### src/rtl/fwd_sel_ctrl.sv
// ---------------------------------------------------------------------------
// fwd_sel_ctrl
//   Forwarding-select and load-use stall controller for the EX-stage
//   3-to-1 operand muxes. Keeps its own shadow copy of the ID/EX, EX/MEM
//   and MEM/WB destination/read information, so it needs nothing from the
//   datapath beyond the decoded fields of the instruction currently in ID.
//
//   Select codes: 00 register file, 01 EX/MEM result, 10 MEM/WB result.
//
// Ports
//   clk           pipeline clock, rising edge
//   rst           synchronous reset, active-high
//   id_rs1/rs2    source registers of the ID instruction
//   id_use_rs1/2  ID instruction really reads rs1/rs2
//   id_rd         destination register of the ID instruction
//   id_reg_write  ID instruction writes rd
//   id_mem_read   ID instruction is a load
//   flush         squash the ID instruction (branch/jump redirect)
//   fwd_a/fwd_b   operand A/B mux selects (combinational, shadow regs only)
//   stall         hold PC and IF/ID, bubble into ID/EX
//   stall_cnt     saturating count of stall cycles
// ---------------------------------------------------------------------------
module fwd_sel_ctrl #(
  parameter int REG_AW = 5,
  parameter int CNT_W  = 16
) (
  input  logic              clk,
  input  logic              rst,
  input  logic [REG_AW-1:0] id_rs1,
  input  logic [REG_AW-1:0] id_rs2,
  input  logic              id_use_rs1,
  input  logic              id_use_rs2,
  input  logic [REG_AW-1:0] id_rd,
  input  logic              id_reg_write,
  input  logic              id_mem_read,
  input  logic              flush,
  output logic [1:0]        fwd_a,
  output logic [1:0]        fwd_b,
  output logic              stall,
  output logic [CNT_W-1:0]  stall_cnt
);

  localparam int NUM_OPS = 2;

  typedef struct packed {
    logic [REG_AW-1:0] rs1;
    logic [REG_AW-1:0] rs2;
    logic              use1;
    logic              use2;
    logic [REG_AW-1:0] rd;
    logic              rw;
    logic              mr;
  } idex_t;

  // The load flag is not carried past EX: a load's data is forwarded from
  // MEM/WB like any other result, and the only load-specific decision
  // (the stall) is taken while the load sits in ID/EX.
  typedef struct packed {
    logic [REG_AW-1:0] rd;
    logic              rw;
  } wr_t;

  idex_t            r_idex;
  wr_t              r_exmem;
  wr_t              r_memwb;
  logic [CNT_W-1:0] r_cnt;

  logic             w_hazard;
  logic             w_stall;
  idex_t            w_idex_nxt;

  // -------------------------------------------------------------------------
  // Load-use hazard: the load in EX produces data too late for the ID
  // instruction's EX cycle. x0 never hazards.
  // -------------------------------------------------------------------------
  always_comb begin
    w_hazard = 1'b0;
    if (r_idex.mr && (r_idex.rd != '0)) begin
      w_hazard = ((r_idex.rd == id_rs1) && id_use_rs1) ||
                 ((r_idex.rd == id_rs2) && id_use_rs2);
    end
  end

  // A flushed ID instruction is dead, so it cannot hold the pipe.
  assign w_stall = w_hazard & ~flush;

  // -------------------------------------------------------------------------
  // ID/EX capture: flush and stall both insert a bubble; stalled ID inputs
  // are re-presented by upstream next cycle.
  // -------------------------------------------------------------------------
  always_comb begin
    w_idex_nxt = '0;
    if (!flush && !w_stall) begin
      w_idex_nxt.rs1  = id_rs1;
      w_idex_nxt.rs2  = id_rs2;
      w_idex_nxt.use1 = id_use_rs1;
      w_idex_nxt.use2 = id_use_rs2;
      w_idex_nxt.rd   = id_rd;
      w_idex_nxt.rw   = id_reg_write;
      w_idex_nxt.mr   = id_mem_read;
    end
  end

  always_ff @(posedge clk) begin
    if (rst) begin
      r_idex  <= '0;
      r_exmem <= '0;
      r_memwb <= '0;
    end else begin
      r_idex     <= w_idex_nxt;
      r_exmem.rd <= r_idex.rd;
      r_exmem.rw <= r_idex.rw;
      r_memwb    <= r_exmem;
    end
  end

  // -------------------------------------------------------------------------
  // Saturating stall counter.
  // -------------------------------------------------------------------------
  always_ff @(posedge clk) begin
    if (rst) begin
      r_cnt <= '0;
    end else if (w_stall && !(&r_cnt)) begin
      r_cnt <= r_cnt + CNT_W'(1);
    end
  end

  // -------------------------------------------------------------------------
  // Per-operand forwarding select. Operand 0 is A (rs1), operand 1 is B (rs2).
  // EX/MEM is checked first so the youngest producer wins.
  // -------------------------------------------------------------------------
  logic [NUM_OPS-1:0][REG_AW-1:0] w_rs;
  logic [NUM_OPS-1:0]             w_use;
  logic [NUM_OPS-1:0][1:0]        w_sel;

  assign w_rs[0]  = r_idex.rs1;
  assign w_rs[1]  = r_idex.rs2;
  assign w_use[0] = r_idex.use1;
  assign w_use[1] = r_idex.use2;

  for (genvar g = 0; g < NUM_OPS; g++) begin : g_op
    logic w_ex_hit;
    logic w_wb_hit;

    assign w_ex_hit = w_use[g] && r_exmem.rw && (r_exmem.rd != '0) &&
                      (r_exmem.rd == w_rs[g]);
    assign w_wb_hit = w_use[g] && r_memwb.rw && (r_memwb.rd != '0) &&
                      (r_memwb.rd == w_rs[g]);

    always_comb begin
      w_sel[g] = 2'b00;
      if (w_ex_hit)      w_sel[g] = 2'b01;
      else if (w_wb_hit) w_sel[g] = 2'b10;
    end
  end

  assign fwd_a     = w_sel[0];
  assign fwd_b     = w_sel[1];
  assign stall     = w_stall;
  assign stall_cnt = r_cnt;

endmodule
### config.mk
export PLATFORM = ihp-sg13g2
export DESIGN_NAME = fwd_sel_ctrl
export DESIGN_NICKNAME = d
export VERILOG_FILES = /design/src/rtl/fwd_sel_ctrl.sv
export SDC_FILE = /design/constraint.sdc
export NUM_CORES = 1
export LEC_CHECK = 0
export ABC_AREA = 1
export ABC_CLOCK_PERIOD_IN_PS = 2000
export BUFFER_PORTS_ARGS = -buffer_cell sg13g2_buf_4
export CAP_MARGIN = 0
export CELL_PAD_IN_SITES_DETAIL_PLACEMENT = 0
export CELL_PAD_IN_SITES_GLOBAL_PLACEMENT = 2
export CORE_ASPECT_RATIO = 2
export CORE_UTILIZATION = 36
export CTS_CLUSTER_SIZE = 8
export DETAILED_ROUTE_END_ITERATION = 7
export GPL_ROUTABILITY_DRIVEN = 0
export HOLD_SLACK_MARGIN = 0.15
export PLACE_DENSITY = 0.91
export SYNTH_ARGS = -nofsm -noshare
export SYNTH_HDL_FRONTEND = slang
export SYNTH_SLANG_ARGS = --single-unit
### constraint.sdc
create_clock -name clk -period 2 [get_ports clk]
set_input_delay 0.4 -clock clk [delete_from_list [all_inputs] [get_ports clk]]
set_output_delay 0.4 -clock clk [all_outputs]
set_load 0.01 [all_outputs]
Word-level counts from Yosys, hierarchy flattened
Cells that the tools add are included.
{"block": "totals", "register_bits": 47, "elab_cells": 53}
{"block": "classes", "bitwise": 3, "mux": 5, "add_sub_neg": 1, "n_reduce_logical": 26, "n_eq_ne": 6}
{"operator": "$eq 5x5->1", "n": 6}
{"operator": "$logic_and 1x1->1", "n": 17}
{"operator": "$add 16x1->16 const B", "n": 1}
{"operator": "$reduce_and 16->1", "n": 1}
{"operator": "$reduce_bool 5->1", "n": 3}
{"operator": "$mux 2", "n": 4}
{"operator": "$logic_not 1->1", "n": 3}
{"operator": "$not 1->1", "n": 2}
{"operator": "$reduce_or 2->1", "n": 1}
{"operator": "$and 1x1->1", "n": 1}
{"operator": "$logic_or 1x1->1", "n": 1}
{"operator": "$mux 1", "n": 1}

Depth between registers and ports, before layout
Gate-level depths: netlist (run 1).
{"block": "logic_depth", "ltp_word": 9, "mapped_depth": 12, "mapped_depth_nobuf": 11}

Worst setup path after synthesis (run 1)
OpenSTA, ideal clock, no wires.
{"block": "synth_timing", "path_kind": "input port to flip-flop", "start": "input port id_rs2[3]", "end": "register r_idex[13] (netlist name)", "cell_stages": 9, "setup_ns": 0.119, "setup_slack_ns": 0.425, "arrival_ns": 1.456, "path_cell_list": "xnor2_1 nor2b_1 nand4_1 a21oi_2 inv_1 nand3_1 buf_1 buf_2 nor2_1"}
{"block": "synth_via", "elab_chain_len": 9}
{"item": "start: declaration", "line_no": "30", "source": "input logic [REG_AW-1:0] id_rs2,"}
{"item": "$eq 5x5->1", "line_no": "80", "source": "((r_idex.rd == id_rs2) && id_use_rs2);"}
{"item": "$logic_and 1x1->1", "line_no": "80"}
{"item": "$logic_or 1x1->1", "line_no": "79", "source": "w_hazard = ((r_idex.rd == id_rs1) && id_use_rs1) ||"}
{"item": "$mux 1", "line_no": "78", "source": "if (r_idex.mr && (r_idex.rd != '0)) begin"}
{"item": "$and 1x1->1", "line_no": "85", "source": "assign w_stall = w_hazard & ~flush;"}
{"item": "via stall", "line_no": "39", "source": "output logic stall,"}
{"item": "$logic_not 1->1", "line_no": "93", "source": "if (!flush && !w_stall) begin"}
{"item": "$logic_and 1x1->1", "line_no": "93"}
{"item": "$not 1->1 (no line)"}
{"item": "$reduce_or 2->1 (no line)"}
{"item": "end signal: assignment", "line_no": "110", "source": "r_idex <= w_idex_nxt;"}
{"item": "end: declaration", "line_no": "63", "source": "idex_t r_idex;"}
The timed path passes the listed nets, and every way through them passes these cells.
A chain may end at the register's enable or synchronous reset.

Worst setup path in the final report (run 1)
{"block": "layout_timing", "start": "register r_cnt[1], in the netlist stall_cnt[1]", "end": "register r_cnt[7], in the netlist stall_cnt[7]"}
{"block": "layout_via", "elab_chain_len": 3}
{"item": "start: declaration", "line_no": "66", "source": "logic [CNT_W-1:0] r_cnt;"}
{"item": "start signal: assignment", "line_no": "124", "source": "r_cnt <= r_cnt + CNT_W'(1);"}
{"item": "branches (longest 3 deep; another with $add 16x1->16)"}
Parallel ways; which one is timed is not known.

==> impl_metrics.toml, run 1 <==
[route]
via_per_inst = 5.16
drt-pass1-iter-count = 4
num_vias = 2002
wl_per_cell_um = 22.7
drtIter0Drc = 122
ant_nets = 0
drc = 0
wl_mm = 8.83

[cells_and_area]
syn2layout_area_growth_pct = 26.4
num-fill-cells = 738
fin_cells = 388
finalNetCount = 411
ff_latch_area_um2 = 2300
n_antenna_cell = 0
final_util_pct = 47.1
drive_above_1_share_pct = 15.2
multi_input_area_um2 = 1660

[yosys]
synth_top_area_share_pct = 52.9
synth_seq_cells = 47
syn_area_um2 = 4350
synth_area_leader_cell = "dfrbpq_1"
synth_area_leaders = "dfrbpq_1 (53%), nor2b_1 (6.0%), inv_1 (5.9%)"
synth_cell_types = 26
ys_seq_area_share_pct = 52.9
avgSynthCellArea_um2 = 15.3
netlist_instances = 284
yosysWarnings = 1

[sta]
tightest_slew_ns = 0.229
hold_viol = 0
drv_fanout = 0
max_slew_margin_pct = 90.9
finalCritPeriodShare_pct = 80.8
grt_setup_unrepaired = "no"
slew_viol_final = 0
fmax_ghz = 0.619
setup_viol = 0
min_period_ns = 1.62
fin_tns_setup_ns = 0
worst_clock_skew_ns = 0.00447

[global_route]
grt_max_degree = 9
overflow = 0
grt_pass1_wl_mm = 13.6
antenna_found_initial = 0
grt_use_total_pct = 6.19
grt_pass1_vias = 1954

[floorplanning]
nWellTaps = 0
initial_core_util_pct = 37.3
core_area_um2 = 11700
ios = 43
dieArea_um2 = 21500
die_y_um = 191
die_w_um = 113
num_rows = 40

[worst_setup_path]
worstPathRequired_ns = 2.06
r2r_slack_ns = 0.38
crit_path_end_kind = "flop"
path_class = "reg2reg"
crit_fanout = 8
cp_data_arrival_time_ns = 1.67
start_kind = "flop"

[clocking]
cts-root-buf = "buf_8"
h-tree-depth = 3
clk_pin_slew_ns = 0.03
cts_hold_buf = 0
clockBufferDepth = 2
postCtsSetupBuffers = 0
cts_tree = "built"
cts.sinks = 47
post_cts_resized = 0
clk_latency_ns = 0.18
cts_buffers = 9

[pwr]
power_density_nw_per_um2 = 357
p_leak_nw = 405
irDropWorstVdd_mv = 4.17

[outcome]
status = "complete, no violations"

[hold_path]
worstHoldPathType = "reg2reg"

[placement]
portBuffers = 42
dpl.hpwl_mm = 7.56
dpl.cell_count = 378

[run]
maxCapViolations = 0
==> power by group <==
part           switching [mW]  internal [mW]
sequential             0.0103           1.30
clock                   0.229          0.332
combinational          0.0481         0.0469
==> cell type report <==
cell class	instances	area share, %
Sequential cell	47	41.9
Multi-Input combinational cell	180	30.1
Timing Repair Buffer	57	13.2
Tie cell	47	6.20
Inverter	47	4.65
Clock buffer	9	3.86
Clock inverter	1	0.0989
==> final timing paths <==
path           startpoint            to  depth (start not counted)
max          stall_cnt[1]  stall_cnt[7]                         12
min             r_idex[1]    r_exmem[0]                          1
max reg2reg  stall_cnt[1]  stall_cnt[7]                         12
min reg2reg     r_idex[1]    r_exmem[0]                          1
==> sequential cells by signal, summed over array words and instances (netlist names) <==
signal     cells
r_idex        19
stall_cnt     16
r_exmem        6
r_memwb        6
==> cell families after synthesis <==
group | after synthesis | synth area share, %
and+or+nand+nor | 139 | 27.4
buffers and inverters | 56 | 8.88
DFF | 47 | 52.9
AOI/OAI and AO/OA | 32 | 7.66
xor gates and xnor gates | 9 | 3.00
other | 1 | 0.167
==> layout by cell type (no fill, tap or decap), types with 9 or more instances in the layout <==
master	count
nand3_1	21
nor2b_1	29
buf_4	43
buf_1	13
inv_1	48
buf_8	9
a21oi_1	13
a22oi_1	12
nor2_1	30
dfrbpq_1	47
tiehi	47
nand2_1	32
nor3_1	11
==> synth_stat cells <==
cell type and n:
dfrbpq_1 47, inv_1 47, nand2_1 32, nor2_1 30
nor2b_1 29, nand3_1 21, a21oi_1 13, a22oi_1 12
nor3_1 11, nand4_1 8, xnor2_1 8, buf_1 4
nor3_2 3, o21ai_1 3, a21oi_2 2, a221oi_1 2
buf_2 2, nand2b_1 2, and3_1 1, buf_16 1
buf_4 1, buf_8 1, nor2_2 1, nor4_1 1
tiehi 1, xor2_1 1
==> worst max-delay path: stages, from the launching register on <==
cell	delay [ns]
dfrbpq_1	0.21
nand3_1	0.16
nor3_2	0.11
nand4_1	0.17
nor2_2	0.09
nand3_1	0.12
nor3_2	0.12
nand3_1	0.11
buf_2	0.14
buf_1	0.10
nand3_1	0.05
nand2_1	0.06
nor2_1	0.05
==> metrics by stage <==
step	hold WS [ns]	power (mW)	setup slack (ns)	area, µm²
CTS	0.259	1.98	0.390	5500
global placement	0.247	1.41	0.269	5280
floorplan	0.246	1.37	0.425	4690
global route	0.272	2.03	0.217	5500
finish	0.259	1.96	0.383	5500
detailed placement	0.252	1.41	0.264	5280
==> layer usage <==
metal	track usage, %	wire length, µm	part of all wire, %
Metal5	0	0	0
Metal4	0.130	558	6.3
Metal3	6.88	2810	32
Metal2	19.1	5450	62
Power figures use the tool's default switching activity.
==> inputs of run 2 (changes only) <==
==> config.mk (replaced) <==
export PLATFORM = ihp-sg13g2
export DESIGN_NAME = fwd_sel_ctrl
export DESIGN_NICKNAME = d
export VERILOG_FILES = /design/src/rtl/fwd_sel_ctrl.sv
export SDC_FILE = /design/constraint.sdc
export NUM_CORES = 1
export LEC_CHECK = 0
export ABC_AREA = 0
export ABC_CLOCK_PERIOD_IN_PS = 1300
export BUFFER_PORTS_ARGS = -buffer_cell sg13g2_buf_4
export CAP_MARGIN = 0
export CELL_PAD_IN_SITES_DETAIL_PLACEMENT = 0
export CELL_PAD_IN_SITES_GLOBAL_PLACEMENT = 2
export CORE_ASPECT_RATIO = 2
export CORE_UTILIZATION = 34
export CTS_CLUSTER_SIZE = 8
export DETAILED_ROUTE_END_ITERATION = 7
export GPL_ROUTABILITY_DRIVEN = 0
export HOLD_SLACK_MARGIN = 0.15
export PLACE_DENSITY = 0.88
export SYNTH_ARGS = -nofsm -noshare
export SYNTH_HDL_FRONTEND = slang
export SYNTH_SLANG_ARGS = --single-unit
==> constraint.sdc (replaced) <==
create_clock -name clk -period 1.3 [get_ports clk]
set_input_delay 0.26 -clock clk [delete_from_list [all_inputs] [get_ports clk]]
set_output_delay 0.26 -clock clk [all_outputs]
set_load 0.01 [all_outputs]
==> run 2 against run 1 <==
The flow now finishes with violations (setup timing). First-iteration DRC count down 20%. Power is 56% higher. Sequential cell count stayed put. Sequential power up 53%. Clock power up 52%. Critical path type is now reg2out. Critical endpoint is now stall.
==> impl_metrics.toml, run 2 <==
[outcome]
violations = "setup timing"
status = "finished with violations"

[worst_setup_path]
cp_slowest_cell = "dfrbpq_2"
crit_buf_inv = 3
path_delay_family = "buffers and inverters"
path_cells = "buf_2, xor2_1, nor4_2, a22oi_1, buf_4, nor2_2, buf_8"
crit_fanout = 2
r2r_slack_ns = -0.05
cp_data_arrival_time_ns = 1.09
start_kind = "flop"
path_class = "reg2out"
worstPathRequired_ns = 1.04
max_stage_delay_ns = 0.19
crit_path_end_kind = "output port"

[pwr]
swShare_pct = 14.7
p_int_mw = 2.60
clkPwrFrac_pct = 27.9
p_leak_nw = 434
irDropWorstVdd_mv = 4.02
combPwrFrac_pct = 6.2
p_seq_share_pct = 65.9
power.switching_mw = 0.450
power_density_nw_per_um2 = 495

[cells_and_area]
top_register = "r_idex"
final_cell_mix = "tiehi (47), buf_4 (45), buf_1 (42), dfrbpq_1 (42), nor2_1 (36)"
final_util_pct = 48.8
drive_above_1_share_pct = 24.0
n_antenna_cell = 0
finalNetCount = 428
largest_reg_flops = 19
design_area_um2 = 6170
num-fill-cells = 776
layout_commonest_cell = "tiehi"
syn2layout_area_growth_pct = 40.9

[clocking]
h-tree-depth = 3
clk_pin_slew_ns = 0.03
clk_latency_ns = 0.17
clockBufferDepth = 2
cts_buffers = 9
cts-root-buf = "buf_8"
cts.sinks = 47
cts_tree = "built"
cts_hold_buf = 0

[yosys]
synth_comb_area_leader = "simple AND/OR/NAND/NOR gates"
synth_flop_cell = "dfrbpq_1"
synth-simple-area-share_pct = 23.7
synth_compound_area_share_pct = 3.27
synth_top_area_share_pct = 52.6
synth_area_leaders = "dfrbpq_1 (53%), nor2_1 (6.1%), xor2_1 (6.0%)"
synth_cell_types = 30
synth-xor-area-share_pct = 9.95
ys_top_cells_by_count = "dfrbpq_1 (47), nor2_1 (37), inv_1 (30)"
synth.most_common_cell = "dfrbpq_1"
netlist_instances = 254
ys_seq_area_share_pct = 52.6
yosysWarnings = 1
avgSynthCellArea_um2 = 17.2
synth_seq_cells = 47
synth_area_leader_cell = "dfrbpq_1"
syn_area_um2 = 4380
synth.area.mux_share_pct = 4.15

[placement]
dpl_cell_area_um2 = 5610
dpl.hpwl_mm = 7.00
portBuffers = 42

[route]
ant_nets = 0
via_per_inst = 4.85
drtIter0Drc = 97
wl_mm = 8.62
wl_per_cell_um = 21.3
num_vias = 1966
drt-pass1-iter-count = 4
drc = 0

[sta]
setup_slack_ns = -0.0524
setup_viol = 14
slew_viol_final = 0
drv_fanout = 0
hold_viol = 0
finalCritPeriodShare_pct = 104
grt_setup_unrepaired = "yes"
fmax_ghz = 0.739
tightest_slew_ns = 0.172
max_slew_margin_pct = 93.1
worst_clock_skew_ns = 0.00303
fin_tns_setup_ns = -0.570
min_period_ns = 1.35

[floorplanning]
initial_core_util_pct = 34.6
die_y_um = 195
ios = 43
nWellTaps = 0
dieArea_um2 = 22500
num_rows = 42
core_area_um2 = 12700
die_w_um = 115

[global_route]
grt_pass1_wl_mm = 13.4
overflow = 0
grt_use_total_pct = 5.50
grt_max_degree = 9
grt_pass1_vias = 1991
antenna_found_initial = 0

[run]
maxCapViolations = 0

[hold_path]
worstHoldPathType = "in2reg"
run 2: stage by stage:
stage / worst slack [ns] / hold WS, ns / instances / total power, mW
floorplan: 0.116 / 0.246 / 300 / 2.11
detailed placement: -0.119 / 0.256 / 376 / 2.19
global placement: -0.126 / 0.250 / 376 / 2.19
finish: -0.0524 / 0.233 / 405 / 3.05
global route: -0.131 / 0.219 / 405 / 3.15
CTS: -0.108 / 0.219 / 394 / 3.06
run 2: metal layers:
| metal | track usage (%) | share of wire, % | vias up | routed length [µm] |
|---|---|---|---|---|
| Metal1 | - | - | 1126 | - |
| Metal2 | 16.8 | 64 | 813 | 5500 |
| Metal3 | 6.61 | 34 | 27 | 2900 |
| Metal4 | 0 | 2.5 | 0 | 216 |
| Metal5 | 0 | 0 | - | 0 |
run 2: worst min-delay path, delay by kind of cell:
| kind | cells | cell delay [ns] |
|---|---|---|
| buffers and inverters | 2 | 0.09 |
| AND/OR/NAND/NOR | 1 | 0.03 |
run 2: timing repair:
action,in CTS,in global routing
endpoints found under the setup margin,9,38
setup buffers,10,14
gates resized for setup,12,20
pin swaps,7,14
run 2: worst paths after layout:
kind	startpoint	to	cells past startpoint
min reg2reg	r_idex[1]	r_exmem[0]	1
max reg2reg	r_idex[2]	r_idex[5]	10
max	r_idex[2]	stall	7
min	id_rd[4]	r_idex[6]	3
run 2: kinds of logic (layout without fill, tap and decap cells):
logic type | count (synthesis) | count (layout)
other | 1 | 47
AND/OR/NAND/NOR | 110 | 110
XOR/XNOR | 30 | 30
flip-flops | 47 | 47
AO/OA/AOI/OAI | 14 | 14
buffers and inverters | 42 | 147
multiplexers | 10 | 10
run 2: layout make-up:
type | count | area, µm² | share of cell area [%]
multi-input cells | 164 | 1870 | 30.4
clock inverters | 1 | 5.44 | 0.0883
inverters | 30 | 169 | 2.74
flip-flops and latches | 47 | 2310 | 37.5
clock buffers | 9 | 212 | 3.44
repair buffers | 107 | 1260 | 20.4
tie cells | 47 | 341 | 5.53
run 2: power groups by stage:
stage | Clock, mW | Sequential [mW] | Combinational [mW]
finish | 0.853 | 2.01 | 0.190
global route | 0.925 | 2.01 | 0.209
CTS | 0.874 | 2.01 | 0.175
detailed placement | 0 | 2.03 | 0.166
global placement | 0 | 2.03 | 0.164
floorplan | 0 | 2.02 | 0.0924
==> inputs of run 3 (changes only) <==
--- a/config.mk
+++ b/config.mk
@@ -6,7 +6,7 @@
 export NUM_CORES = 1
 export LEC_CHECK = 0
 export ABC_AREA = 0
-export ABC_CLOCK_PERIOD_IN_PS = 1300
+export ABC_CLOCK_PERIOD_IN_PS = 1100
 export BUFFER_PORTS_ARGS = -buffer_cell sg13g2_buf_4
 export CAP_MARGIN = 0
 export CELL_PAD_IN_SITES_DETAIL_PLACEMENT = 0
@@ -17,6 +17,7 @@
 export DETAILED_ROUTE_END_ITERATION = 7
 export GPL_ROUTABILITY_DRIVEN = 0
 export HOLD_SLACK_MARGIN = 0.15
+export MAX_ROUTING_LAYER = Metal4
 export PLACE_DENSITY = 0.88
 export SYNTH_ARGS = -nofsm -noshare
 export SYNTH_HDL_FRONTEND = slang
==> constraint.sdc (replaced) <==
create_clock -name clk -period 1.1 [get_ports clk]
set_input_delay 0.22 -clock clk [delete_from_list [all_inputs] [get_ports clk]]
set_output_delay 0.22 -clock clk [all_outputs]
set_load 0.01 [all_outputs]
==> run 3 against run 2 <==
The flow still finishes with violations (setup timing). Clock skew about the same. Critical path depth decreased by 1. Register-to-register slack got worse by 0.19 ns. Via count decreased by 0.61%. Power increased by 22%. Combinational power increased by 24%. Critical endpoint unchanged. Highest routed layer unchanged.
==> impl_metrics.toml, run 3 (synthesis results as in run 2) <==
[worst_setup_path]
endpoint = "stall"
path_class = "reg2out"
crit_start = "r_idex[2]"
worst_r2r_path_depth = 9
cp_data_arrival_time_ns = 1.13
max_stage_delay_ns = 0.21
r2r_slack_ns = -0.24
path_delay_family = "simple AND/OR/NAND/NOR gates"
path_depth = 6
cpMostUsedCell = "buf_8"
cp_slowest_cell = "dfrbpq_2"
crit_fanout = 4
path_cells = "xor2_1, nor4_2, a22oi_1, buf_8, nor2_2, buf_8"
r2r-end = "r_idex[11]"
start_kind = "flop"
r2r_start = "r_idex[2]"
worstPathRequired_ns = 0.88
crit_buf_inv = 2
crit_path_end_kind = "output port"

[route]
num_vias = 1954
drt-pass1-iter-count = 4
ant_nets = 0
via_per_inst = 4.75
wl_mm = 8.68
wl_per_cell_um = 21.1
drtIter0Drc = 80
drc = 0

[sta]
tightest_slew_ns = 0.178
max_slew_margin_pct = 92.9
worst_clock_skew_ns = 0.00331
grt_setup_unrepaired = "yes"
fin_tns_setup_ns = -7.20
setup_slack_ns = -0.246
setup_viol = 39
hold_viol = 0
slew_viol_final = 0
min_period_ns = 1.35
drv_fanout = 0
finalCritPeriodShare_pct = 122
fmax_ghz = 0.743

[clocking]
cts-root-buf = "buf_8"
clk_pin_slew_ns = 0.03
cts_tree = "built"
clk_latency_ns = 0.17
cts_hold_buf = 0
cts.sinks = 47
cts_buffers = 9
clockBufferDepth = 2
h-tree-depth = 3

[cells_and_area]
syn2layout_area_growth_pct = 44.5
finalNetCount = 428
final_cell_mix = "buf_1 (55), tiehi (47), buf_4 (42), nor2_1 (36), dfrbpq_1 (35)"
layout_commonest_cell = "buf_1"
drive_above_1_share_pct = 25.1
final_util_pct = 50.0
largest_reg_flops = 19
fin_cells = 411
n_antenna_cell = 0
design_area_um2 = 6320
top_register = "r_idex"

[pwr]
p_int_mw = 3.15
irDropWorstVdd_mv = 3.80
power_density_nw_per_um2 = 587
power.switching_mw = 0.560
swShare_pct = 15.1
p_leak_nw = 427
combPwrFrac_pct = 6.4
clkPwrFrac_pct = 29.5
p_seq_share_pct = 64.1

[global_route]
grt_pass1_vias = 1969
overflow = 0
antenna_found_initial = 0
grt_use_total_pct = 7.79
grt_max_degree = 9
grt_pass1_wl_mm = 13.7

[floorplanning]
num_rows = 42
nWellTaps = 0
die_y_um = 195
initial_core_util_pct = 34.6
dieArea_um2 = 22500
die_w_um = 115
ios = 43
core_area_um2 = 12700

[outcome]
violations = "setup timing"
status = "finished with violations"

[placement]
dpl_cell_area_um2 = 5740
dpl.cell_count = 388
dpl.hpwl_mm = 7.07
portBuffers = 42

[run]
maxCapViolations = 0

[hold_path]
worstHoldPathType = "in2reg"
## run 3: worst register-to-register path, stage by stage (launching register included)
cell and delay, ns:
dfrbpq_2 0.21, xor2_1 0.11, nor4_2 0.19, a22oi_1 0.12, buf_8 0.11, buf_8 0.08
o21ai_1 0.16, buf_8 0.14, buf_2 0.09, nor2_1 0.03
## run 3: per-layer routing
| metal | routed length [µm] | GRT usage [%] | vias to the layer above |
|---|---|---|---|
| Metal5 | 0 | - | - |
| Metal4 | 106 | 0 | 0 |
| Metal3 | 2760 | 6.36 | 21 |
| Metal2 | 5820 | 17.5 | 804 |
| Metal1 | - | - | 1129 |
## run 3: what timing repair did
action,4_1_cts,5_1_grt
pin swaps,11,21
setup buffers,5,3
gates resized for setup,23,13
endpoints found under the setup margin,40,40
## run 3: layout make-up
cell class	instances	area [µm²]
Fill cell	765	6330
Sequential cell	47	2320
Multi-Input combinational cell	164	1920
Timing Repair Buffer	107	1310
Tie cell	47	341
Clock buffer	15	256
Inverter	30	163
Clock inverter	1	5.44
## run 3: through the flow
stage / hold WS [ns] / power (mW) / setup slack [ns]
6_report: 0.195 / 3.71 / -0.246
2_1_floorplan: 0.246 / 2.50 / -0.0427
4_1_cts: 0.186 / 3.73 / -0.252
3_3_place_gp: 0.250 / 2.60 / -0.279
3_5_place_dp: 0.255 / 2.60 / -0.329
5_1_grt: 0.183 / 3.82 / -0.309
## run 3: power by group through the flow
stage,clock network [mW],logic [mW],registers [mW]
2_1_floorplan,0,0.109,2.39
3_3_place_gp,0,0.205,2.40
3_5_place_dp,0,0.206,2.40
4_1_cts,1.12,0.228,2.38
5_1_grt,1.18,0.261,2.38
6_report,1.09,0.236,2.38
## run 3: worst min path at each step
stage,to,slack [ns],from,cells after the start
6_report,r_idex[4],0.20,id_rd[2],3
5_1_grt,r_idex[14],0.18,id_rs1[0],3
4_1_cts,r_idex[4],0.19,id_rd[2],3
3_5_place_dp,r_exmem[0],0.26,r_idex[1],1
3_3_place_gp,r_exmem[0],0.25,r_idex[1],1
2_1_floorplan,r_exmem[0],0.25,r_idex[1],1
